[src/rtl/noc_pkg.sv]
// noc_pkg: shared types and helpers for the router input/output ports.
//   - flit geometry and field bit positions
//   - flit_type_t, port_t enums
//   - xy_route(): dimension-ordered (X first, then Y) route computation
package noc_pkg;

    localparam int FLIT_W    = 16;
    localparam int NUM_PORTS = 5;
    localparam int COORD_W   = 3;

    localparam int TYPE_HI = 15;
    localparam int TYPE_LO = 14;
    localparam int DX_HI   = 13;
    localparam int DX_LO   = 11;
    localparam int DY_HI   = 10;
    localparam int DY_LO   = 8;

    typedef enum logic [1:0] {
        BODY   = 2'b00,
        HEAD   = 2'b01,
        TAIL   = 2'b10,
        SINGLE = 2'b11
    } flit_type_t;

    // Value doubles as the bit index in the one-hot request vector.
    typedef enum logic [2:0] {
        P_L = 3'd0,
        P_N = 3'd1,
        P_E = 3'd2,
        P_S = 3'd3,
        P_W = 3'd4
    } port_t;

    // X is resolved completely before Y, which keeps XY routing deadlock-free.
    function automatic port_t xy_route(input logic [COORD_W-1:0] dest_x,
                                       input logic [COORD_W-1:0] dest_y,
                                       input logic [COORD_W-1:0] my_x,
                                       input logic [COORD_W-1:0] my_y);
        if (dest_x > my_x)      return P_E;
        else if (dest_x < my_x) return P_W;
        else if (dest_y > my_y) return P_N;
        else if (dest_y < my_y) return P_S;
        else                    return P_L;
    endfunction

endpackage

[src/rtl/noc_input_port_if.sv]
// noc_input_port_if: link and allocator signals of one router input port.
//   data_i/valid_i  : flit stream from the upstream router
//   credit_o        : one-cycle credit return to upstream
//   req_o/grant_i   : one-hot output-port request and its grant
//   data_o/empty_o  : head-of-buffer flit and buffer-empty flag
//   err_o           : sticky protocol error (only with NOC_INPUT_PORT_ERR_EN)
// Modports: slave = the input port, master = the driving environment.
interface noc_input_port_if
    import noc_pkg::*;
#(
    parameter int WIDTH = FLIT_W
);
    logic [WIDTH-1:0]     data_i;
    logic                 valid_i;
    logic                 credit_o;
    logic [NUM_PORTS-1:0] req_o;
    logic                 grant_i;
    logic [WIDTH-1:0]     data_o;
    logic                 empty_o;
`ifdef NOC_INPUT_PORT_ERR_EN
    logic                 err_o;
`endif

    modport slave (
        input  data_i, valid_i, grant_i,
`ifdef NOC_INPUT_PORT_ERR_EN
        output err_o,
`endif
        output credit_o, req_o, data_o, empty_o
    );

    modport master (
        output data_i, valid_i, grant_i,
`ifdef NOC_INPUT_PORT_ERR_EN
        input  err_o,
`endif
        input  credit_o, req_o, data_o, empty_o
    );

endinterface

[src/rtl/noc_fifo.sv]
// noc_fifo: synchronous FIFO with registered occupancy count.
//   push_i/data_i : write request, ignored while full (even with a pop)
//   pop_i         : read request, ignored while empty
//   data_o        : head entry, forced to zero while empty
//   count_o/full_o/empty_o : occupancy
// Reset is synchronous, active-high.
module noc_fifo #(
    parameter int WIDTH = 16,
    parameter int DEPTH = 5,
    localparam int PTR_W = (DEPTH > 1) ? $clog2(DEPTH) : 1,
    localparam int CNT_W = $clog2(DEPTH + 1)
) (
    input  logic             clk,
    input  logic             rst,
    input  logic             push_i,
    input  logic [WIDTH-1:0] data_i,
    input  logic             pop_i,
    output logic [WIDTH-1:0] data_o,
    output logic [CNT_W-1:0] count_o,
    output logic             full_o,
    output logic             empty_o
);

    logic [WIDTH-1:0] mem_q [DEPTH];
    logic [WIDTH-1:0] mem_d [DEPTH];
    logic [PTR_W-1:0] wr_q, wr_d, rd_q, rd_d;
    logic [CNT_W-1:0] count_q, count_d;
    logic             do_push, do_pop;

    function automatic logic [PTR_W-1:0] ptr_inc(input logic [PTR_W-1:0] p);
        return (p == PTR_W'(DEPTH - 1)) ? '0 : p + PTR_W'(1);
    endfunction

    assign full_o  = (count_q == CNT_W'(DEPTH));
    assign empty_o = (count_q == '0);
    assign count_o = count_q;
    assign do_push = push_i && !full_o;
    assign do_pop  = pop_i && !empty_o;
    assign data_o  = empty_o ? '0 : mem_q[rd_q];

    always_comb begin
        mem_d   = mem_q;
        wr_d    = wr_q;
        rd_d    = rd_q;
        count_d = count_q;
        if (do_push) begin
            mem_d[wr_q] = data_i;
            wr_d        = ptr_inc(wr_q);
        end
        if (do_pop) begin
            rd_d = ptr_inc(rd_q);
        end
        case ({do_push, do_pop})
            2'b10:   count_d = count_q + CNT_W'(1);
            2'b01:   count_d = count_q - CNT_W'(1);
            default: count_d = count_q;
        endcase
    end

    always_ff @(posedge clk) begin
        if (rst) begin
            wr_q    <= '0;
            rd_q    <= '0;
            count_q <= '0;
        end else begin
            wr_q    <= wr_d;
            rd_q    <= rd_d;
            count_q <= count_d;
        end
    end

    // Storage needs no reset: data_o is masked while the FIFO is empty.
    always_ff @(posedge clk) begin
        mem_q <= mem_d;
    end

endmodule

[src/rtl/noc_input_port.sv]
// noc_input_port: receiving end of a credit-based router-to-router link.
// Buffers incoming flits, routes each packet by XY on its head flit, holds the
// one-hot request to the switch allocator until the tail leaves, and returns
// one credit per flit removed from the buffer.
//   clk, rst : clock, synchronous active-high reset
//   port_if  : noc_input_port_if.slave (link, allocator and status signals)
// Optional macro NOC_INPUT_PORT_ERR_EN adds sticky err_o, set by a refused
// push (credit violation) or by discarding an orphan BODY/TAIL flit.
//
// state  | meaning
// IDLE   | no packet open; route a HEAD/SINGLE head flit or discard an orphan
// ACTIVE | packet open; request route_q until the TAIL/SINGLE flit is granted
module noc_input_port
    import noc_pkg::*;
#(
    parameter int DEPTH   = 5,
    parameter int WIDTH   = 16,
    parameter int X_COORD = 0,
    parameter int Y_COORD = 0
) (
    input  logic              clk,
    input  logic              rst,
    noc_input_port_if.slave   port_if
);

    localparam int CNT_W = $clog2(DEPTH + 1);

    typedef enum logic {IDLE, ACTIVE} state_t;

    state_t               state_q, state_d;
    logic [NUM_PORTS-1:0] route_q, route_d;
    logic                 credit_q, credit_d;
    logic                 pop;
    logic [WIDTH-1:0]     fifo_head;
    logic [CNT_W-1:0]     fifo_count;
    logic                 fifo_full, fifo_empty;
    flit_type_t           head_type;

    noc_fifo #(
        .WIDTH (WIDTH),
        .DEPTH (DEPTH)
    ) u_fifo (
        .clk     (clk),
        .rst     (rst),
        .push_i  (port_if.valid_i),
        .data_i  (port_if.data_i),
        .pop_i   (pop),
        .data_o  (fifo_head),
        .count_o (fifo_count),
        .full_o  (fifo_full),
        .empty_o (fifo_empty)
    );

    assign head_type = flit_type_t'(fifo_head[TYPE_HI:TYPE_LO]);

    always_ff @(posedge clk) begin
        if (rst) begin
            state_q  <= IDLE;
            route_q  <= '0;
            credit_q <= 1'b0;
        end else begin
            state_q  <= state_d;
            route_q  <= route_d;
            credit_q <= credit_d;
        end
    end

    always_comb begin
        state_d = state_q;
        route_d = route_q;
        pop     = 1'b0;
        case (state_q)
            IDLE: begin
                if (!fifo_empty) begin
                    if (head_type == HEAD || head_type == SINGLE) begin
                        route_d = NUM_PORTS'(1) << xy_route(fifo_head[DX_HI:DX_LO],
                                                            fifo_head[DY_HI:DY_LO],
                                                            COORD_W'(X_COORD),
                                                            COORD_W'(Y_COORD));
                        state_d = ACTIVE;
                    end else begin
                        pop = 1'b1;
                    end
                end
            end
            ACTIVE: begin
                // route_q is one-hot here, so req_o != 0 reduces to !fifo_empty.
                if (!fifo_empty && port_if.grant_i) begin
                    pop = 1'b1;
                    if (head_type == TAIL || head_type == SINGLE) begin
                        state_d = IDLE;
                    end
                end
            end
            default: state_d = IDLE;
        endcase
        credit_d = pop;
    end

    always_comb begin
        port_if.req_o = '0;
        if (state_q == ACTIVE && !fifo_empty) begin
            port_if.req_o = route_q;
        end
    end

    assign port_if.credit_o = credit_q;
    assign port_if.data_o   = fifo_head;
    assign port_if.empty_o  = fifo_empty;

`ifdef NOC_INPUT_PORT_ERR_EN
    logic err_q, err_d;

    // An orphan discard is exactly a pop taken in IDLE.
    always_comb begin
        err_d = err_q
              | (port_if.valid_i && fifo_full)
              | (pop && state_q == IDLE);
    end

    always_ff @(posedge clk) begin
        if (rst) begin
            err_q <= 1'b0;
        end else begin
            err_q <= err_d;
        end
    end

    assign port_if.err_o = err_q;
`endif

    // FIFO occupancy flags must always agree with its count.
    always_ff @(posedge clk) begin
        if (!rst) begin
            assert (fifo_count <= CNT_W'(DEPTH)
                    && fifo_full == (fifo_count == CNT_W'(DEPTH))
                    && fifo_empty == (fifo_count == '0));
        end
    end

endmodule

[src/flat_wrapper.sv]
// flat-port wrapper written by rule: the top's interface ports become plain ports
module noc_input_port_flat import noc_pkg::*;
#(
    parameter int DEPTH   = 5,
    parameter int WIDTH   = 16,
    parameter int X_COORD = 0,
    parameter int Y_COORD = 0
)
  (clk, rst, port_if_data_i, port_if_valid_i, port_if_grant_i, port_if_credit_o, port_if_req_o, port_if_data_o, port_if_empty_o);
  noc_input_port_if #(.WIDTH(WIDTH)) port_if_i ();
  input  logic clk;
  input  logic rst;
  input wire logic [$bits(port_if_i.data_i)-1:0] port_if_data_i;
  input wire logic [$bits(port_if_i.valid_i)-1:0] port_if_valid_i;
  input wire logic [$bits(port_if_i.grant_i)-1:0] port_if_grant_i;
  output wire logic [$bits(port_if_i.credit_o)-1:0] port_if_credit_o;
  output wire logic [$bits(port_if_i.req_o)-1:0] port_if_req_o;
  output wire logic [$bits(port_if_i.data_o)-1:0] port_if_data_o;
  output wire logic [$bits(port_if_i.empty_o)-1:0] port_if_empty_o;
  assign port_if_i.data_i = port_if_data_i;
  assign port_if_i.valid_i = port_if_valid_i;
  assign port_if_i.grant_i = port_if_grant_i;
  assign port_if_credit_o = port_if_i.credit_o;
  assign port_if_req_o = port_if_i.req_o;
  assign port_if_data_o = port_if_i.data_o;
  assign port_if_empty_o = port_if_i.empty_o;
  noc_input_port #(.DEPTH(DEPTH), .WIDTH(WIDTH), .X_COORD(X_COORD), .Y_COORD(Y_COORD)) u_core (.clk(clk), .rst(rst), .port_if(port_if_i));
endmodule
[config.mk]
export PLATFORM = ihp-sg13g2
export DESIGN_NAME = noc_input_port_flat
export DESIGN_NICKNAME = d
export VERILOG_FILES = /design/src/rtl/noc_pkg.sv /design/src/rtl/noc_input_port_if.sv /design/src/rtl/noc_fifo.sv /design/src/rtl/noc_input_port.sv /design/src/flat_wrapper.sv
export SDC_FILE = /design/constraint.sdc
export NUM_CORES = 1
export LEC_CHECK = 0
export BUFFER_PORTS_ARGS = -buffer_cell sg13g2_buf_2
export CORE_ASPECT_RATIO = 0.5
export CORE_UTILIZATION = 39
export CTS_BUF_LIST = sg13g2_buf_8 sg13g2_buf_16
export CTS_CLUSTER_DIAMETER = 150
export DETAILED_ROUTE_END_ITERATION = 7
export GPL_TIMING_DRIVEN = 0
export PLACE_DENSITY_LB_ADDON = 0.15
export SLEW_MARGIN = 20
export SYNTH_ARGS = -nofsm -noshare
export SYNTH_HDL_FRONTEND = slang
export SYNTH_SLANG_ARGS = --single-unit
[constraint.sdc]
create_clock -name clk -period 2.2 [get_ports clk]
set_input_delay 0.11 -clock clk [delete_from_list [all_inputs] [get_ports clk]]
set_output_delay 0.11 -clock clk [all_outputs]
set_load 0.005 [all_outputs]
[ihp-sg13g2_excerpts/config.mk]
# From ihp-sg13g2/config.mk (excerpt)
# The design's config.mk overrides what is set with ?=.
export DONT_USE_CELLS += \
sg13g2_lgcp_1 \
sg13g2_sighold \
sg13g2_slgcp_1 \
sg13g2_dfrbp_2
export IO_PLACER_V ?= Metal2
export IO_PLACER_H ?= Metal3
export CORE_MARGIN ?= 17.5
export PLACE_DENSITY ?= 0.65
export MIN_ROUTING_LAYER    ?= Metal2
export MAX_ROUTING_LAYER    ?= Metal5
[ihp-sg13g2_excerpts/tech.lef]
# From ihp-sg13g2/lef/sg13g2_tech.lef (excerpt)
LAYER Metal1
  TYPE ROUTING ;
  DIRECTION HORIZONTAL ;
  PITCH 0.42 ;
  WIDTH 0.16 ;
END Metal1
LAYER Metal2
  TYPE ROUTING ;
  DIRECTION VERTICAL ;
  PITCH 0.48 ;
  WIDTH 0.20 ;
END Metal2
LAYER Metal3
  TYPE ROUTING ;
  DIRECTION HORIZONTAL ;
  PITCH 0.42 ;
  WIDTH 0.20 ;
END Metal3
LAYER Metal4
  TYPE ROUTING ;
  DIRECTION VERTICAL ;
  PITCH 0.48 ;
  WIDTH 0.20 ;
END Metal4
LAYER Metal5
  TYPE ROUTING ;
  DIRECTION HORIZONTAL ;
  PITCH 0.42 ;
  WIDTH 0.20 ;
END Metal5
# From ihp-sg13g2/lef/sg13g2_stdcell.lef (excerpt)
SITE CoreSite
  CLASS CORE ;
  SIZE 0.48 BY 3.78 ;
END CoreSite
[ihp-sg13g2_excerpts/setRC.tcl]
# From ihp-sg13g2/setRC.tcl (excerpt)
# kohm/um and pF/um, for estimates until the routed wires are extracted.
set_layer_rc -layer Metal2 -resistance 2.53519E-03 -capacitance 1.69121E-04
set_layer_rc -layer Metal3 -resistance 1.54329E-03 -capacitance 1.82832E-04
set_layer_rc -layer Metal4 -resistance 6.31424E-04 -capacitance 1.66454E-04
set_layer_rc -layer Metal5 -resistance 6.84051E-04 -capacitance 8.57431E-05
set_wire_rc -signal -resistance 2.07259E-03 -capacitance 1.73072E-04
set_wire_rc -clock -resistance 2.48603E-03 -capacitance 1.44812E-04
[ihp-sg13g2_excerpts/cells.lib]
/* Excerpt of the cell library that the flow read, with its values unchanged. Cells: for some kinds
   of gate, the type with the most instances after synthesis of run 1. Some cells of the worst setup
   path after synthesis of run 1 are included. Delay tables are given for some arcs of that path. Of
   an arc's conditions, only those that set its delay on the path are kept. The other tables are
   samples, cut to their first index points. Other cells, attributes and tables are omitted. */
/* ihp-sg13g2/lib/sg13g2_stdcell_typ_1p20V_25C.lib */
library (sg13g2_stdcell_typ_1p20V_25C) {
  delay_model : table_lookup;
  capacitive_load_unit (1,pf);
  leakage_power_unit : "1pW";
  time_unit : "1ns";
  voltage_unit : "1V";
  nom_temperature : 25;
  nom_voltage : 1.2;
  operating_conditions (sg13g2_stdcell_typ_1p20V_25C) {
    process : 1;
    temperature : 25;
    voltage : 1.2;
  }
  lu_table_template (TIMING_DELAY_7x7ds1) {
    variable_1 : input_net_transition;
    variable_2 : total_output_net_capacitance;
  }
  power_lut_template (passive_POWER_7x1ds1) {
    variable_1 : input_transition_time;
  }
  cell (sg13g2_a22oi_1) {
    area : 10.8486;
    cell_leakage_power : 138.865;
    pin (Y) {
      direction : "output";
      function : "!((A1*A2)+(B1*B2))";
      max_capacitance : 0.3;
    }
    pin (A1) {
      direction : "input";
      capacitance : 0.00310361;
    }
    pin (A2) {
      direction : "input";
      capacitance : 0.00309569;
    }
    pin (B1) {
      direction : "input";
      capacitance : 0.00303787;
    }
    pin (B2) {
      direction : "input";
      capacitance : 0.00301539;
    }
  }
  cell (sg13g2_buf_8) {
    area : 23.5872;
    pin (X) {
      direction : "output";
      function : "A";
      max_capacitance : 2.4;
      timing () {
        related_pin : "A";
        timing_sense : positive_unate;
        timing_type : combinational;
        cell_rise (TIMING_DELAY_7x7ds1) {
          index_1 ("0.0186, 0.0966, 0.174, 0.3294, 0.6408, 1.263, 2.5074");
          index_2 ("0.001, 0.1872, 0.312, 0.5184, 0.864, 1.44, 2.4");
          values ( \
            "0.0558704, 0.128711, 0.172578, 0.244419, 0.365035, 0.565099, 0.898737", \
            "0.0936785, 0.167695, 0.211413, 0.283443, 0.403843, 0.604508, 0.938082", \
            "0.118276, 0.194256, 0.23788, 0.309986, 0.430223, 0.630608, 0.964049", \
            "0.153844, 0.234287, 0.277558, 0.348997, 0.468887, 0.668695, 1.00243", \
            "0.202884, 0.292883, 0.335451, 0.406911, 0.526009, 0.725633, 1.05896", \
            "0.269509, 0.377137, 0.419155, 0.489546, 0.608051, 0.806617, 1.13888", \
            "0.359444, 0.487487, 0.536873, 0.606497, 0.725066, 0.923544, 1.25452" \
          );
        }
      }
    }
    pin (A) {
      direction : "input";
      capacitance : 0.00856578;
    }
  }
  cell (sg13g2_dfrbpq_1) {
    area : 48.9888;
    cell_leakage_power : 510.516;
    pin (Q) {
      direction : "output";
      function : "IQ";
      max_capacitance : 0.3;
    }
    pin (CLK) {
      direction : "input";
      capacitance : 0.00276968;
      internal_power () {
        rise_power (passive_POWER_7x1ds1) {
          index_1 ("0.0186, 0.0966");
          values ( \
            "0.0110468, 0.0106605" \
          );
        }
      }
    }
    pin (D) {
      direction : "input";
      capacitance : 0.00141962;
    }
    pin (RESET_B) {
      direction : "input";
      capacitance : 0.00508666;
    }
    ff (IQ,IQN) {
      clear : "RESET_B'";
      clocked_on : "CLK";
      next_state : "D";
    }
  }
  cell (sg13g2_mux2_1) {
    area : 18.144;
    cell_leakage_power : 246.339;
    pin (X) {
      direction : "output";
      function : "(!S*A0)+(S*A1)";
      max_capacitance : 0.3;
      timing () {
        related_pin : "S";
        timing_sense : negative_unate;
        timing_type : combinational;
        when : "(A0 * !A1)";
        cell_fall (TIMING_DELAY_7x7ds1) {
          index_1 ("0.0186, 0.0966, 0.174, 0.3294, 0.6408, 1.263, 2.5074");
          index_2 ("0.001, 0.0234, 0.039, 0.0648, 0.108, 0.18, 0.3");
          values ( \
            "0.138607, 0.204684, 0.240811, 0.299048, 0.395457, 0.555442, 0.821987", \
            "0.171992, 0.237997, 0.274246, 0.332492, 0.428918, 0.58914, 0.855724", \
            "0.193266, 0.259153, 0.295551, 0.353757, 0.450214, 0.610351, 0.876965", \
            "0.223782, 0.289763, 0.326061, 0.384371, 0.480781, 0.640974, 0.90745", \
            "0.268417, 0.334422, 0.370815, 0.429111, 0.525507, 0.685743, 0.952196", \
            "0.330238, 0.396961, 0.433315, 0.491585, 0.588106, 0.748273, 1.01484", \
            "0.412935, 0.481315, 0.517845, 0.576458, 0.672935, 0.833431, 1.0999" \
          );
        }
      }
    }
    pin (A0) {
      direction : "input";
      capacitance : 0.00278055;
    }
    pin (A1) {
      direction : "input";
      capacitance : 0.00288461;
    }
    pin (S) {
      direction : "input";
      capacitance : 0.00505031;
    }
  }
  cell (sg13g2_nand2_1) {
    area : 7.2576;
    cell_leakage_power : 81.2456;
    pin (Y) {
      direction : "output";
      function : "!(A*B)";
      max_capacitance : 0.3;
    }
    pin (A) {
      direction : "input";
      capacitance : 0.00288593;
    }
    pin (B) {
      direction : "input";
      capacitance : 0.00297812;
    }
  }
  cell (sg13g2_nand2_2) {
    area : 10.8864;
    pin (Y) {
      direction : "output";
      function : "!(A*B)";
      max_capacitance : 0.6;
      timing () {
        related_pin : "B";
        timing_sense : negative_unate;
        timing_type : combinational;
        cell_fall (TIMING_DELAY_7x7ds1) {
          index_1 ("0.0186, 0.0966, 0.174, 0.3294, 0.6408, 1.263, 2.5074");
          index_2 ("0.001, 0.0468, 0.078, 0.1296, 0.216, 0.36, 0.6");
          values ( \
            "0.0335398, 0.133185, 0.199677, 0.309473, 0.493418, 0.799786, 1.31017", \
            "0.0573555, 0.170153, 0.237361, 0.347459, 0.53152, 0.838136, 1.34871", \
            "0.0707263, 0.201703, 0.271956, 0.383336, 0.567648, 0.874229, 1.38559", \
            "0.0874377, 0.253501, 0.332187, 0.450887, 0.638709, 0.946017, 1.45676", \
            "0.109149, 0.33448, 0.431088, 0.567201, 0.771483, 1.08904, 1.60204", \
            "0.141235, 0.454795, 0.580609, 0.752435, 0.993675, 1.34648, 1.8855", \
            "0.190172, 0.620193, 0.797667, 1.02807, 1.33693, 1.76615, 2.37824" \
          );
        }
      }
    }
    pin (A) {
      direction : "input";
      capacitance : 0.00559162;
    }
    pin (B) {
      direction : "input";
      capacitance : 0.00571313;
    }
  }
  cell (sg13g2_nor2_1) {
    area : 7.2576;
    cell_leakage_power : 82.9235;
    pin (Y) {
      direction : "output";
      function : "!(A+B)";
      max_capacitance : 0.3;
    }
    pin (A) {
      direction : "input";
      capacitance : 0.00304068;
    }
    pin (B) {
      direction : "input";
      capacitance : 0.00291906;
    }
  }
}
# Word-level counts from Yosys, hierarchy flattened
# Index checks and enable logic that the tools add are counted.
[word_totals]
register_bits = 96
in_bits = 20
output_inout_bits = 23
word_cells = 70
[classes]
n_addsub = 4
n_lt_le_gt_ge = 5
n_eq_ne = 8
shifts = 1
mux = 25
bitwise = 4
reduce_logical = 12
[ops]
columns = ["cell", "n"]
rows = [
  ["$bwmux W80", 1],
  ["$mux W16", 4],
  ["$bmux W16 S3", 1],
  ["$demux W16 S3", 1],
  ["$mux W3", 6],
  ["$add A3 B1 Y3 const B", 3],
  ["$eq A3 B3 Y1 const B", 3],
  ["$ge A4 B4 Y1 const B", 2],
  ["$mux W1", 8],
  ["$not A3 Y4", 2],
  ["$eq A2 B2 Y1 const B", 3],
  ["$gt A3 B1 Y1 const B", 2],
  ["$pmux W3 S2", 1],
  ["$logic_and A1 B1 Y1", 5],
  ["$mux W5", 1],
  ["$shl A1 B3 Y5 const A", 1],
  ["$eq A2 B1 Y1 const B", 2],
  ["$lt A4 B1 Y1 const B", 1],
  ["$pmux W1 S2", 2],
  ["$logic_not A3 Y1", 1],
  ["$reduce_and A3 Y1", 1],
  ["$sub A3 B1 Y3 const B", 1],
  ["$logic_not A1 Y1", 2],
  ["$logic_or A1 B1 Y1", 2],
  ["2 further kinds", 3],
]

# Logic depth before layout (Yosys ltp)
# Gate-level depths: netlist of run 1.
[logic_depth]
word_depth = 13
ltp_mapped = 10
mapped_depth_nobuf = 8

# Cells and area by module
# From an unflattened synthesis of run 1, not the netlist that was laid out.
[hier_totals]
cells_unflattened = 407
area_unflattened_um2 = 8594.8
[by_module_without_submodules]
columns = ["mod", "n_inst", "cells_each", "area_per_inst_um2", "seq_area_each_um2"]
rows = [
  ["noc_fifo", 1, 373, 8063.2, 4360.0],
  ["noc_input_port", 1, 34, 531.6, 244.9],
]

# Worst setup path before layout of run 1
# No wires, ideal clock.
[synth_path]
path_kind = "reg2reg"
startpoint = "register u_core.u_fifo.count_q[0], in the netlist u_core.u_fifo.count_o[0]"
endpoint = "register u_core.u_fifo.mem_q[40] (netlist name)"
setup_ps = 122
t_arrival_ps = 989
required_time_ps = 2078
path_slack_ps = 1090
path_stages_with_launch = 10
n_path_buf = 3
period_less_slack_ps = 1110
cell_sequence = "dfrbpq_1 > buf_8 > nand3b_1 > nand2_2 > nor2_2 > and2_2 > nor2b_2 > buf_8 > buf_16 > mux2_1"
[synth_between]
elab_chain_cells = 3
[synth_lines]
columns = ["element", "line_no", "rtl"]
rows = [
  ["start, declared", "noc_fifo.sv:27", "logic [CNT_W-1:0] count_q, count_d;"],
  ["start signal, assigned", "noc_fifo.sv:68", "count_q <= count_d;"],
  ["$eq A3 B3 Y1", "noc_fifo.sv:34", "assign full_o = (count_q == CNT_W'(DEPTH));"],
  ["$logic_not A1 Y1", "noc_fifo.sv:37", "assign do_push = push_i && !full_o;"],
  ["$logic_and A1 B1 Y1", "noc_fifo.sv:37", ""],
  ["end signal, assigned", "noc_fifo.sv:74", "mem_q <= mem_d;"],
  ["end, declared", "noc_fifo.sv:24", "logic [WIDTH-1:0] mem_q [DEPTH];"],
]
# No other way between the ends.
# A chain may end at the register's enable or synchronous reset.

# Worst setup path in the final report of run 1
[layout_path]
startpoint = "register u_core.u_fifo.rd_q[0]"
endpoint = "output port_if_data_o[2]"
[layout_between]
elab_chain_cells = 5
[layout_lines]
columns = ["element", "line_no", "rtl"]
rows = [
  ["start, declared", "noc_fifo.sv:26", "logic [PTR_W-1:0] wr_q, wr_d, rd_q, rd_d;"],
  ["start signal, assigned", "noc_fifo.sv:67", "rd_q <= rd_d;"],
  ["$not A3 Y4 (not written as such)", "noc_fifo.sv:39", "assign data_o = empty_o ? '0 : mem_q[rd_q];"],
  ["$bmux W16 S3", "noc_fifo.sv:39", ""],
  ["$mux W16 (not written as such) (2 in a row)", "noc_fifo.sv:39", ""],
  ["$mux W16", "noc_fifo.sv:39", ""],
  ["end, declared", "flat_wrapper.sv:18", "output wire logic [$bits(port_if_i.data_o)-1:0] port_if_data_o;"],
]
# No other way between the ends. The select of a mux whose other input is x is not followed.

# The excerpt's cells in the synthesized netlist of run 1
[synth_cell_usage]
columns = ["cell_type", "n", "total_area_um2"]
rows = [
  ["dfrbpq_1", 94, 4604.9],
  ["mux2_1", 94, 1705.5],
  ["nor2_1", 30, 217.7],
  ["a22oi_1", 16, 173.6],
  ["nand2_1", 11, 79.8],
  ["buf_8", 7, 165.1],
  ["nand2_2", 2, 21.8],
  ["types not in the excerpt (28)", 120, 1533.2],
  ["total", 374, 8501.7],
]

# Cell delays on the worst setup path before layout of run 1
# No wires, ideal clock.
[synth_launch]
path_kind = "reg2reg"
launch_clk_at_ns = 0.0000
[synth_path_arcs]
columns = ["cell_type", "pins", "edge_in_out", "input_slew_ns", "load_cap_pF", "cell_delay_ns"]
rows = [
  ["dfrbpq_1", "CLK to Q", "rise to fall", 0.0000, 0.0084, 0.1635],
  ["buf_8", "A to X", "fall to fall", 0.0358, 0.0228, 0.0789],
  ["nand3b_1", "B to Y", "fall to rise", 0.0247, 0.0085, 0.0533],
  ["nand2_2", "B to Y", "rise to fall", 0.0569, 0.0193, 0.0877],
  ["nor2_2", "B to Y", "fall to rise", 0.0710, 0.0057, 0.0610],
  ["and2_2", "B to X", "rise to rise", 0.0509, 0.0122, 0.1194],
  ["nor2b_2", "B_N to Y", "rise to rise", 0.0438, 0.0087, 0.1137],
  ["buf_8", "A to X", "rise to rise", 0.0549, 0.0479, 0.0920],
  ["buf_16", "A to X", "rise to rise", 0.0385, 0.0510, 0.0755],
  ["mux2_1", "S to X", "rise to fall", 0.0274, 0.0014, 0.1437],
]
[synth_capture]
t_arrival_ns = 0.9886
required_time_ns = 2.0784
path_slack_ns = 1.0897

==> metrics.cfg, run 1 <==
[die]
die-area_mm2 = 0.0340
nWellTaps = 0
fp.dieW_um = 244
core_area_mm2 = 0.0213
rows = 27
io_pins = 43
start_util = 0.400
die_h_um = 139

[yosys]
yosysSeqAreaShare = 0.542
postSynthAreaPerCell_um2 = 22.7
ys_ff_latch = 94
synth-xor-area-share = 0.0120
netlist_area_mm2 = 0.00850
synth_comb_area_leader = multiplexers
synth_cell_types = 35
synth_area_leaders = dfrbpq_1, mux2_1, mux4_1, nor2_1, a22oi_1
syn_inst = 374
synth_warnings = 1
yosys.area_share.simple = 0.0918
synth_compound_area_frac = 0.0492
synth_mux_area_frac = 0.241
synth_top_area_cell = dfrbpq_1
yosysTopAreaCellShare = 0.542

[placement]
dp_hpwl_um = 11300
port_buffers = 39
gp_congestion = 0.458

[sta]
fmax_ghz = 0.494
fanout_violations = 1
grt_setup_unrepaired = false
finalHoldViolCount = 0
slew_viol_final = 0
min_period_over_period = 0.921
slew_headroom = 0.823
finalSetupTns_ps = 0
skew_ps = 3.60
fin_crit_ps = 2030
setup_viol = 0
worst_pin_slew_ps = 443

[cells_and_area]
nets = 565
n_antenna_cell = 0
multiInputGateArea_mm2 = 0.00335
fillCellCount = 1207
areaGrowthSynthToFinish_pct = 22.8
drive_above_1_share = 0.165
mostFrequentLayoutCells = mux2_1, dfrbpq_1, tiehi
regArea_mm2 = 0.00460

[setup_path]
crit_path_cell_trace = buf_8 > buf_1 > buf_2 > buf_1 > mux4_1 > a22oi_1 > nor2_1 > buf_2
start_kind = flip-flop
cp_slowest_cell = buf_1
slowest_delay_ps = 360
r2r_slack_ps = 540
required_ps = 2090
crit_path_start = u_core.u_fifo.rd_q[0]
cp.arrival_ps = 1920
crit_buf_inv = 5
timing.rr.start = u_core.u_fifo.rd_q[1]
crit_type = flip-flop to primary output
crit_family = buffers and inverters
cp_max_fo = 8
timing.rr.end = u_core.state_q
path_depth = 8
crit_path_end_kind = primary output
reg2regPathDepth = 9

[detailed_routing]
drtIter0Drc = 86
wl_metal3_um = 7540
drc = 0
postRouteAntennaNets = 0
wl_per_cell_um = 27.8
first_pass_iters = 5
wl_metal2_um = 7540
vias = 2975
routed_wl_um = 15100
via_per_inst = 5.46
wl_metal4_um = 42

[pwr]
seqPwrFrac = 0.515
internal_power_w = 0.00498
vdd_drop_max_uv = 4890
switching_share = 0.213
clkPwrFrac = 0.253
p_leak_nw = 744
p_total_w = 0.00633
net-switching-power_w = 0.00135
p_comb_frac = 0.232
cellPowerDensity_mw_per_mm2 = 607

[clock_network]
cts_made_buffers = 17
clk_latency_ps = 290
clk_pin_slew_worst_paths_ps = 30
clock_path_buffers = 2
clock_sinks = 94
cts_tree = built
cts_root_buf = buf_8
postCtsSetupBuffers = 0
cts_hold_buf = 0
htree_levels = 4

[grt]
antenna_found_initial = 0
grt_util_all_layers = 0.0616
grt_first_pass_wirelength_um = 23300
grt_overflow = 0
first_global_vias = 3351
grt_max_degree = 17

[run]
drv_cap = 0

[worst_hold_path]
holdPathStages = 2
hold_path_end = u_core.u_fifo.rd_q[2]
hp-class = input port to flip-flop
min-delay-start = rst

[status]
run_status = finished, violations left
violations = max-fanout violations

[cells in the mapped netlist, drive strengths merged]
cell / instances
a21o: 2
a21oi: 15
a221oi: 2
a22oi: 16
and2: 6
and3: 2
and4: 1
buf: 31
dfrbpq: 94
inv: 8
mux2: 94
mux4: 9
nand2: 13
nand2b: 9
nand3: 5
nand3b: 5
nor2: 32
nor2b: 6
nor3: 5
nor4: 1
o21ai: 6
or2: 1
or4: 2
tiehi: 1
tielo: 1
xnor2: 6
xor2: 1
[layer usage]
metal	GRT usage	vias up	part of all wire
Metal4	0	2	0.0028
Metal2	0.133	1310	0.50
Metal3	0.114	13	0.50
Metal5	0	-	0.00033
Metal1	-	1650	-
[cell families after synthesis]
kind of cell / count (synthesis)
simple gates: 88
xor+xnor: 7
other cells: 2
mux: 103
compound gates: 41
flops: 94
buf+inv: 39
[sequential cells by signal, indices dropped and copies added (netlist names)]
name,count
u_core.port_if.credit_o,1
u_core.route_q,3
u_core.state_q,1
u_core.u_fifo.count_o,3
u_core.u_fifo.mem_q,80
u_core.u_fifo.rd_q,3
u_core.u_fifo.wr_q,3
[metrics by stage]
step                      area (um2)   util  hold WS [ps]  std cells  worst slack, ps
after detailed placement        9680  0.455           292        526              277
final                          10400  0.491          23.2        545              175
after global routing           10400  0.491          11.8        545             14.6
after global placement          9540  0.449           297        507              905
after floorplan                 9180      -           239        468             1090
after CTS                      10400  0.491          7.16        545             85.5
[power by group through the flow]
stage	Clock [W]	Combinational (W)	Sequential [W]
after detailed placement	0	0.00149	0.00329
final	0.00160	0.00147	0.00326
after global routing	0.00170	0.00164	0.00331
after floorplan	0	0.00104	0.00322
after CTS	0.00164	0.00150	0.00327
after global placement	0	0.00142	0.00328
[what timing repair did]
| action | CTS | global route |
|---|---|---|
| hold endpoints to repair | 0 | 0 |
| setup endpoints to repair | 5 | 4 |
| pin swaps | 0 | 0 |
| resized for setup | 1 | 1 |
[worst max path at each step]
| stage | slack [ps] | endpoint |
|---|---|---|
| finish | 170 | port_if_data_o[2] |
| global route | 10 | port_if_data_o[2] |
| CTS | 90 | port_if_data_o[2] |
| detailed placement | 280 | port_if_data_o[2] |
| global placement | 910 | port_if_data_o[4] |
| floorplan | 1090 | u_core.u_fifo.mem_q[40] |
[cell type report]
type                            count  area share
Timing Repair Buffer               58      0.0474
Sequential cell                    94       0.441
Tie cell                           96      0.0667
Clock buffer                       17      0.0718
Clock inverter                      2     0.00104
Buffer                             31      0.0469
Inverter                            8     0.00417
Multi-Input combinational cell    239       0.321
No activity file was read; power rests on OpenSTA's default activity.
==> inputs of run 2 (changes only) <==
--- a/config.mk
+++ b/config.mk
@@ -5,6 +5,7 @@
 export SDC_FILE = /design/constraint.sdc
 export NUM_CORES = 1
 export LEC_CHECK = 0
+export ABC_AREA = 1
 export BUFFER_PORTS_ARGS = -buffer_cell sg13g2_buf_2
 export CORE_ASPECT_RATIO = 0.5
 export CORE_UTILIZATION = 39
==> run 2 against run 1 <==
Net effect: the flow still finishes with violations (max-fanout violations); utilization grew 1.1 points; flip-flop and latch count is the same; hold slack gained 25 ps; clock skew grew 2.2 ps; sequential power grew 2%; critical path depth grew 2; non-clock buffer count grew 3; worst setup slack gained 190 ps; design area shrank 4.2%; sequential share of layout area grew 1.9 points; clock-buffer cell count is the same; critical endpoint is now port_if_data_o[15]; largest cell class unchanged.
==> metrics.cfg, run 2 <==
[pwr]
clkPwrFrac = 0.259  ; +0.006
p_leak_nw = 667  ; -10%
p_comb_frac = 0.209  ; -0.023
p_total_w = 0.00622  ; -1.7%
cellPowerDensity_mw_per_mm2 = 623  ; +2.6%
vdd_drop_max_uv = 10100  ; +110%
internal_power_w = 0.00473  ; -5.1%
net-switching-power_w = 0.00149  ; +11%
seqPwrFrac = 0.532  ; +0.017
switching_share = 0.240  ; +0.0268

[detailed_routing]
first_pass_iters = 4  ; -1
drtIter0Drc = 171  ; +99%
drc = 0  ; unchanged
via_per_inst = 5.44  ; -0.41%
postRouteAntennaNets = 0  ; unchanged
wl_per_cell_um = 25.6  ; -7.9%
vias = 3713  ; +25%
routed_wl_um = 17500  ; +15%

[die]
io_pins = 43  ; unchanged
rows = 26  ; -3.7%
die-area_mm2 = 0.0325  ; -4.5%
fp.dieW_um = 238  ; -2.4%
die_h_um = 136  ; -2.1%
core_area_mm2 = 0.0199  ; -6.4%
nWellTaps = 0  ; unchanged
start_util = 0.403  ; +0.00331

[sta]
setup_viol = 0  ; unchanged
skew_ps = 5.84  ; +2.24 ps
min_period_over_period = 0.832  ; -0.0886
slew_headroom = 0.889  ; +0.0653
slew_viol_final = 0  ; unchanged
finalHoldViolCount = 0  ; unchanged
fanout_violations = 1  ; unchanged
fmax_ghz = 0.546  ; +11%
fin_crit_ps = 1830  ; -195 ps
hold_ws_ps = 48.3  ; +25.1 ps
finalSetupTns_ps = 0  ; unchanged
worst_pin_slew_ps = 279  ; -164 ps
grt_setup_unrepaired = false

[cells_and_area]
largest_register_ffs = 80  ; unchanged
nets = 703  ; +24%
drive_above_1_share = 0.117  ; -0.0480
layout_commonest_cell = nand2_1
n_antenna_cell = 0  ; unchanged
areaGrowthSynthToFinish_pct = 24.6
top_register = u_core.u_fifo.mem_q
mostFrequentLayoutCells = nand2_1, dfrbpq_1, tiehi

[setup_path]
cp.arrival_ps = 1720  ; -200 ps
crit_path_end_kind = primary output
slowest_delay_ps = 250  ; -110 ps
crit_family = buffers and inverters
crit_type = flip-flop to primary output
crit_path_cell_trace = buf_8 > nand2_1 > inv_1 > buf_2 > buf_1 > nand2_1 > nand4_1 > a22oi_1 > nor2_1 > buf_2
required_ps = 2090  ; about the same
cp_max_fo = 8  ; unchanged
cp_slowest_cell = buf_1
start_kind = flip-flop
crit_buf_inv = 5  ; unchanged

[clock_network]
ctsResizeCount = 0  ; -1
htree_levels = 4  ; unchanged
cts_made_buffers = 17  ; unchanged
clock_path_buffers = 2  ; unchanged
clk_latency_ps = 300  ; about the same
clock_sinks = 94  ; unchanged
clk_pin_slew_worst_paths_ps = 30  ; about the same
cts_hold_buf = 0  ; unchanged
cts_root_buf = buf_8
postCtsSetupBuffers = 0  ; unchanged
cts_tree = built

[yosys]
yosysTopAreaCellShare = 0.574  ; +0.0321
ys_top_cells_by_count = nand2_1, dfrbpq_1, o21ai_1
synth_cell_types = 27  ; -23%
yosysSeqAreaShare = 0.574  ; +0.0321
synth_top_area_cell = dfrbpq_1
postSynthAreaPerCell_um2 = 15.8  ; -30%
ys_ff_latch = 94  ; unchanged
synth_ff_type = dfrbpq_1
synth_area_leaders = dfrbpq_1, nand2_1, o21ai_1, a22oi_1, inv_1
syn_inst = 507  ; +36%
netlist_area_mm2 = 0.00803  ; -5.6%
yosysMostFrequentCell = nand2_1
synth_warnings = 1  ; unchanged

[status]
violations = max-fanout violations
run_status = finished, violations left

[grt]
antenna_found_initial = 0  ; unchanged
grt_util_all_layers = 0.0743  ; +0.0127
first_global_vias = 3893  ; +16%
grt_first_pass_wirelength_um = 26600  ; +14%
grt_max_degree = 17  ; unchanged
grt_overflow = 0  ; unchanged

[placement]
port_buffers = 40  ; +2.6%
gp_congestion = 0.474  ; +3.4%
dp_hpwl_um = 13300  ; +18%

[run]
drv_cap = 0  ; unchanged

[worst_hold_path]
hp-class = input port to flip-flop

[run 2: cell types whose count changed in the layout (fill, tap and decap cells not counted), moves of 7 or more]
| cell | change |
|---|---|
| mux2_1 | -94 |
| nand2b_1 | -9 |
| o21ai_1 | +78 |
| inv_1 | +29 |
| nand2_1 | +137 |
| buf_1 | +23 |
| buf_2 | -7 |
| a21oi_1 | -7 |
| a22oi_1 | +22 |
| mux4_1 | -9 |
| buf_4 | -8 |
[run 2: cell type report]
| class | instances | area [um2] |
|---|---|---|
| buffer | 29 | 281 |
| clock buffer | 17 | 749 |
| fill | 1190 | 9910 |
| timing repair buffer | 63 | 530 |
| clock inverter | 2 | 10.9 |
| multi-input combinational | 341 | 2890 |
| sequential | 94 | 4600 |
| inverter | 41 | 234 |
| tie | 96 | 697 |
[run 2: final timing paths]
path,from,endpoint,slack (ps),cells after the start
max,u_core.u_fifo.rd_q[0],port_if_data_o[15],370,10
min reg2reg,u_core.u_fifo.mem_q[59],u_core.u_fifo.mem_q[59],290,2
min,rst,u_core.state_q,50,3
max reg2reg,u_core.u_fifo.rd_q[0],u_core.route_q[1],580,13
[run 2: routing by layer]
| metal | routed length [um] | track usage | up-vias | part of all wire |
|---|---|---|---|---|
| Metal2 | 8590 | 0.169 | 1679 | 0.49 |
| Metal3 | 8650 | 0.131 | 34 | 0.50 |
| Metal1 | - | - | 1998 | - |
| Metal4 | 127 | 0.000569 | 2 | 0.0073 |
| Metal5 | 90 | 0.00137 | - | 0.0052 |
[run 2: tightest hold or removal path, stage by stage]
cell and delay [ps]:
buf_2 60, buf_1 90, nor3_1 50
[run 2: logic make-up after synthesis]
logic type             after synthesis  synth area share
AO/OA/AOI/OAI                      130             0.155
flip-flops                          94             0.574
buffers and inverters               70            0.0642
XOR/XNOR                             1           0.00181
AND/OR/NAND/NOR                    210             0.203
other                                2           0.00181
[run 2: metrics by stage]
stage          cells  instance area, um2  setup slack (ps)  utilization
2_1_floorplan    601                8710              1130            -
3_3_place_gp     641                9070               736        0.456
3_5_place_dp     664                9240               618        0.464
4_1_cts          683               10000               306        0.502
5_1_grt          683               10000               218        0.502
6_report         683               10000               370        0.502
[run 2: power groups by stage]
stage	sequential (W)	combinational, W	clock, W
final	0.00331	0.00130	0.00161
after global routing	0.00336	0.00149	0.00170
after CTS	0.00331	0.00132	0.00163
after detailed placement	0.00333	0.00131	0
after global placement	0.00332	0.00125	0
after floorplan	0.00327	0.000869	0
==> inputs of run 3 (changes only) <==
==> constraint.sdc (replaced) <==
create_clock -name clk -period 1.8 [get_ports clk]
set_input_delay 0.09 -clock clk [delete_from_list [all_inputs] [get_ports clk]]
set_output_delay 0.09 -clock clk [all_outputs]
set_load 0.005 [all_outputs]
==> run 3 against run 2 <==
Net effect: the run still ends with max-fanout violations unresolved; worst setup slack got worse by 200 ps; combinational power increased by 23%; global-route usage unchanged; register-to-register slack got worse by 300 ps; total power increased by 22%; design area increased by 0.18%; non-clock buffer count increased by 1; sequential power increased by 22%; die area unchanged; clock-buffer cell count unchanged; clock skew about the same; hold slack got worse by 13 ps.
==> metrics.cfg, run 3 (synthesis results as in run 2) <==
[status]
run_status = finished, violations left
violations = max-fanout violations

[sta]
slew_headroom = 0.887  ; -0.00128
finalSetupTns_ps = 0  ; unchanged
slew_viol_final = 0  ; unchanged
worst_pin_slew_ps = 282  ; +3.20 ps
fmax_ghz = 0.612
min_period_over_period = 0.907
fanout_violations = 1  ; unchanged
setup_viol = 0  ; unchanged
finalHoldViolCount = 0  ; unchanged
hold_ws_ps = 35.6  ; -12.7 ps
fin_crit_ps = 1630
skew_ps = 5.89  ; +0.0454 ps

[die]
core_area_mm2 = 0.0199  ; unchanged
die-area_mm2 = 0.0325  ; unchanged
die_h_um = 136  ; unchanged
rows = 26  ; unchanged
fp.dieW_um = 238  ; unchanged
start_util = 0.403  ; unchanged
io_pins = 43  ; unchanged
nWellTaps = 0  ; unchanged

[setup_path]
crit_family = buffers and inverters
start_kind = flip-flop
path_depth = 9  ; -1
cp_common_cell = buf_2
endpoint = port_if_data_o[15]
slowest_delay_ps = 200  ; -50 ps
cp_slowest_cell = buf_1
crit_path_end_kind = primary output
crit_type = flip-flop to primary output
required_ps = 1710  ; -380 ps
timing.rr.start = u_core.u_fifo.count_o[1]
cp_max_fo = 8  ; unchanged
reg2regPathDepth = 8  ; -5
crit_buf_inv = 4  ; -1
crit_path_cell_trace = buf_8 > nor2_2 > buf_1 > buf_2 > nand2_1 > nand4_1 > a22oi_1 > nor2_1 > buf_2
crit_path_start = u_core.u_fifo.rd_q[0]
r2r_slack_ps = 280  ; -300 ps
cp.arrival_ps = 1540  ; -180 ps
timing.rr.end = u_core.u_fifo.mem_q[23]

[detailed_routing]
routed_wl_um = 17400  ; -0.43%
wl_metal4_um = 206  ; +62%
wl_metal2_um = 8430  ; -1.9%
wl_metal3_um = 8660  ; +0.10%
first_pass_iters = 4  ; unchanged
drc = 0  ; unchanged
routed.top_layer = Metal5
postRouteAntennaNets = 0  ; unchanged
wl_per_cell_um = 25.4  ; -0.58%
drtIter0Drc = 138  ; -19%
via_per_inst = 5.46  ; +0.36%
vias = 3732  ; +0.51%

[pwr]
internal_power_w = 0.00579  ; +22%
p_comb_frac = 0.210  ; about the same
seqPwrFrac = 0.532  ; about the same
net-switching-power_w = 0.00182  ; +22%
switching_share = 0.239  ; -0.000604
clkPwrFrac = 0.258  ; about the same
cellPowerDensity_mw_per_mm2 = 760  ; +22%
p_leak_nw = 665  ; -0.21%
vdd_drop_max_uv = 12400  ; +22%

[cells_and_area]
areaGrowthSynthToFinish_pct = 24.8
finish.utilization = 0.503  ; +0.000911
n_antenna_cell = 0  ; unchanged
mostFrequentLayoutCells = nand2_1, dfrbpq_1, tiehi
layout_commonest_cell = nand2_1
largest_register_ffs = 80  ; unchanged
drive_above_1_share = 0.126  ; +0.00860
nets = 704  ; +0.14%
top_register = u_core.u_fifo.mem_q
stdcell_count = 684  ; +0.15%

[placement]
gp_congestion = 0.474  ; unchanged
dp_hpwl_um = 13300  ; unchanged
port_buffers = 40  ; unchanged
place_inst = 664  ; unchanged

[clock_network]
clock_sinks = 94  ; unchanged
clk_latency_ps = 300  ; about the same
cts_made_buffers = 17  ; unchanged
htree_levels = 4  ; unchanged
cts_root_buf = buf_8
clock_path_buffers = 2  ; unchanged
clk_pin_slew_worst_paths_ps = 30  ; about the same
cts_tree = built

[grt]
grt_util_all_layers = 0.0743  ; unchanged
antenna_found_initial = 0  ; unchanged
grt_max_degree = 17  ; unchanged
first_global_vias = 3893  ; unchanged
grt_first_pass_wirelength_um = 26600  ; unchanged
grt_overflow = 0  ; unchanged

[worst_hold_path]
hp-class = input port to flip-flop

[run]
drv_cap = 0  ; unchanged

-- run 3: metrics by stage --
stage,setup slack [ps],cell area (um2),power [W]
4_1_cts,20.7,10000,0.00766
2_1_floorplan,733,8710,0.00506
5_1_grt,-7.80,10000,0.00800
3_5_place_dp,218,9240,0.00567
6_report,167,10000,0.00761
3_3_place_gp,356,9070,0.00558
-- run 3: worst min path at each step --
| stage | from | cells past startpoint | endpoint | slack [ps] |
|---|---|---|---|---|
| floorplan | rst | 3 | u_core.u_fifo.wr_q[1] | 230 |
| global placement | u_core.u_fifo.mem_q[30] | 2 | u_core.u_fifo.mem_q[30] | 280 |
| detailed placement | u_core.u_fifo.mem_q[9] | 2 | u_core.u_fifo.mem_q[9] | 280 |
| CTS | rst | 3 | u_core.state_q | 20 |
| global route | port_if_data_i[5] | 3 | u_core.u_fifo.mem_q[37] | 40 |
| finish | rst | 3 | u_core.state_q | 40 |
-- run 3: layout make-up --
type | instances | area, um2
Fill cell | 1193 | 9890
Sequential cell | 94 | 4600
Multi-Input combinational cell | 341 | 2890
Clock buffer | 17 | 749
Tie cell | 96 | 697
Timing Repair Buffer | 64 | 546
Buffer | 29 | 281
Inverter | 41 | 236
Clock inverter | 2 | 10.9
-- run 3: power groups by stage --
stage / clock (W) / sequential, W / combinational (W)
finish: 0.00197 / 0.00405 / 0.00160
global route: 0.00207 / 0.00410 / 0.00182
CTS: 0.00200 / 0.00405 / 0.00161
detailed placement: 0 / 0.00407 / 0.00160
global placement: 0 / 0.00406 / 0.00153
floorplan: 0 / 0.00400 / 0.00106
-- run 3: repair_timing --
item	4_1_cts	5_1_grt
pin swaps	0	1
hold buffers	0	0
setup endpoints to repair	1	2
setup buffers	0	1
gates cloned	0	0
gates resized for setup	3	3
-- run 3: worst register-to-register path, stage by stage, from the launching register on --
cell and delay [ps]:
dfrbpq_1 210, nand3b_1 90, nand2_2 120, nor2_1 160
nand2_1 220, buf_1 190, buf_1 240, nand2_1 90
o21ai_1 70
-- run 3: routing by layer --
metal   vias to the layer above  GRT usage
Metal5                        -    0.00137
Metal4                        2   0.000569
Metal3                       35      0.131
Metal2                     1695      0.169
Metal1                     2000          -
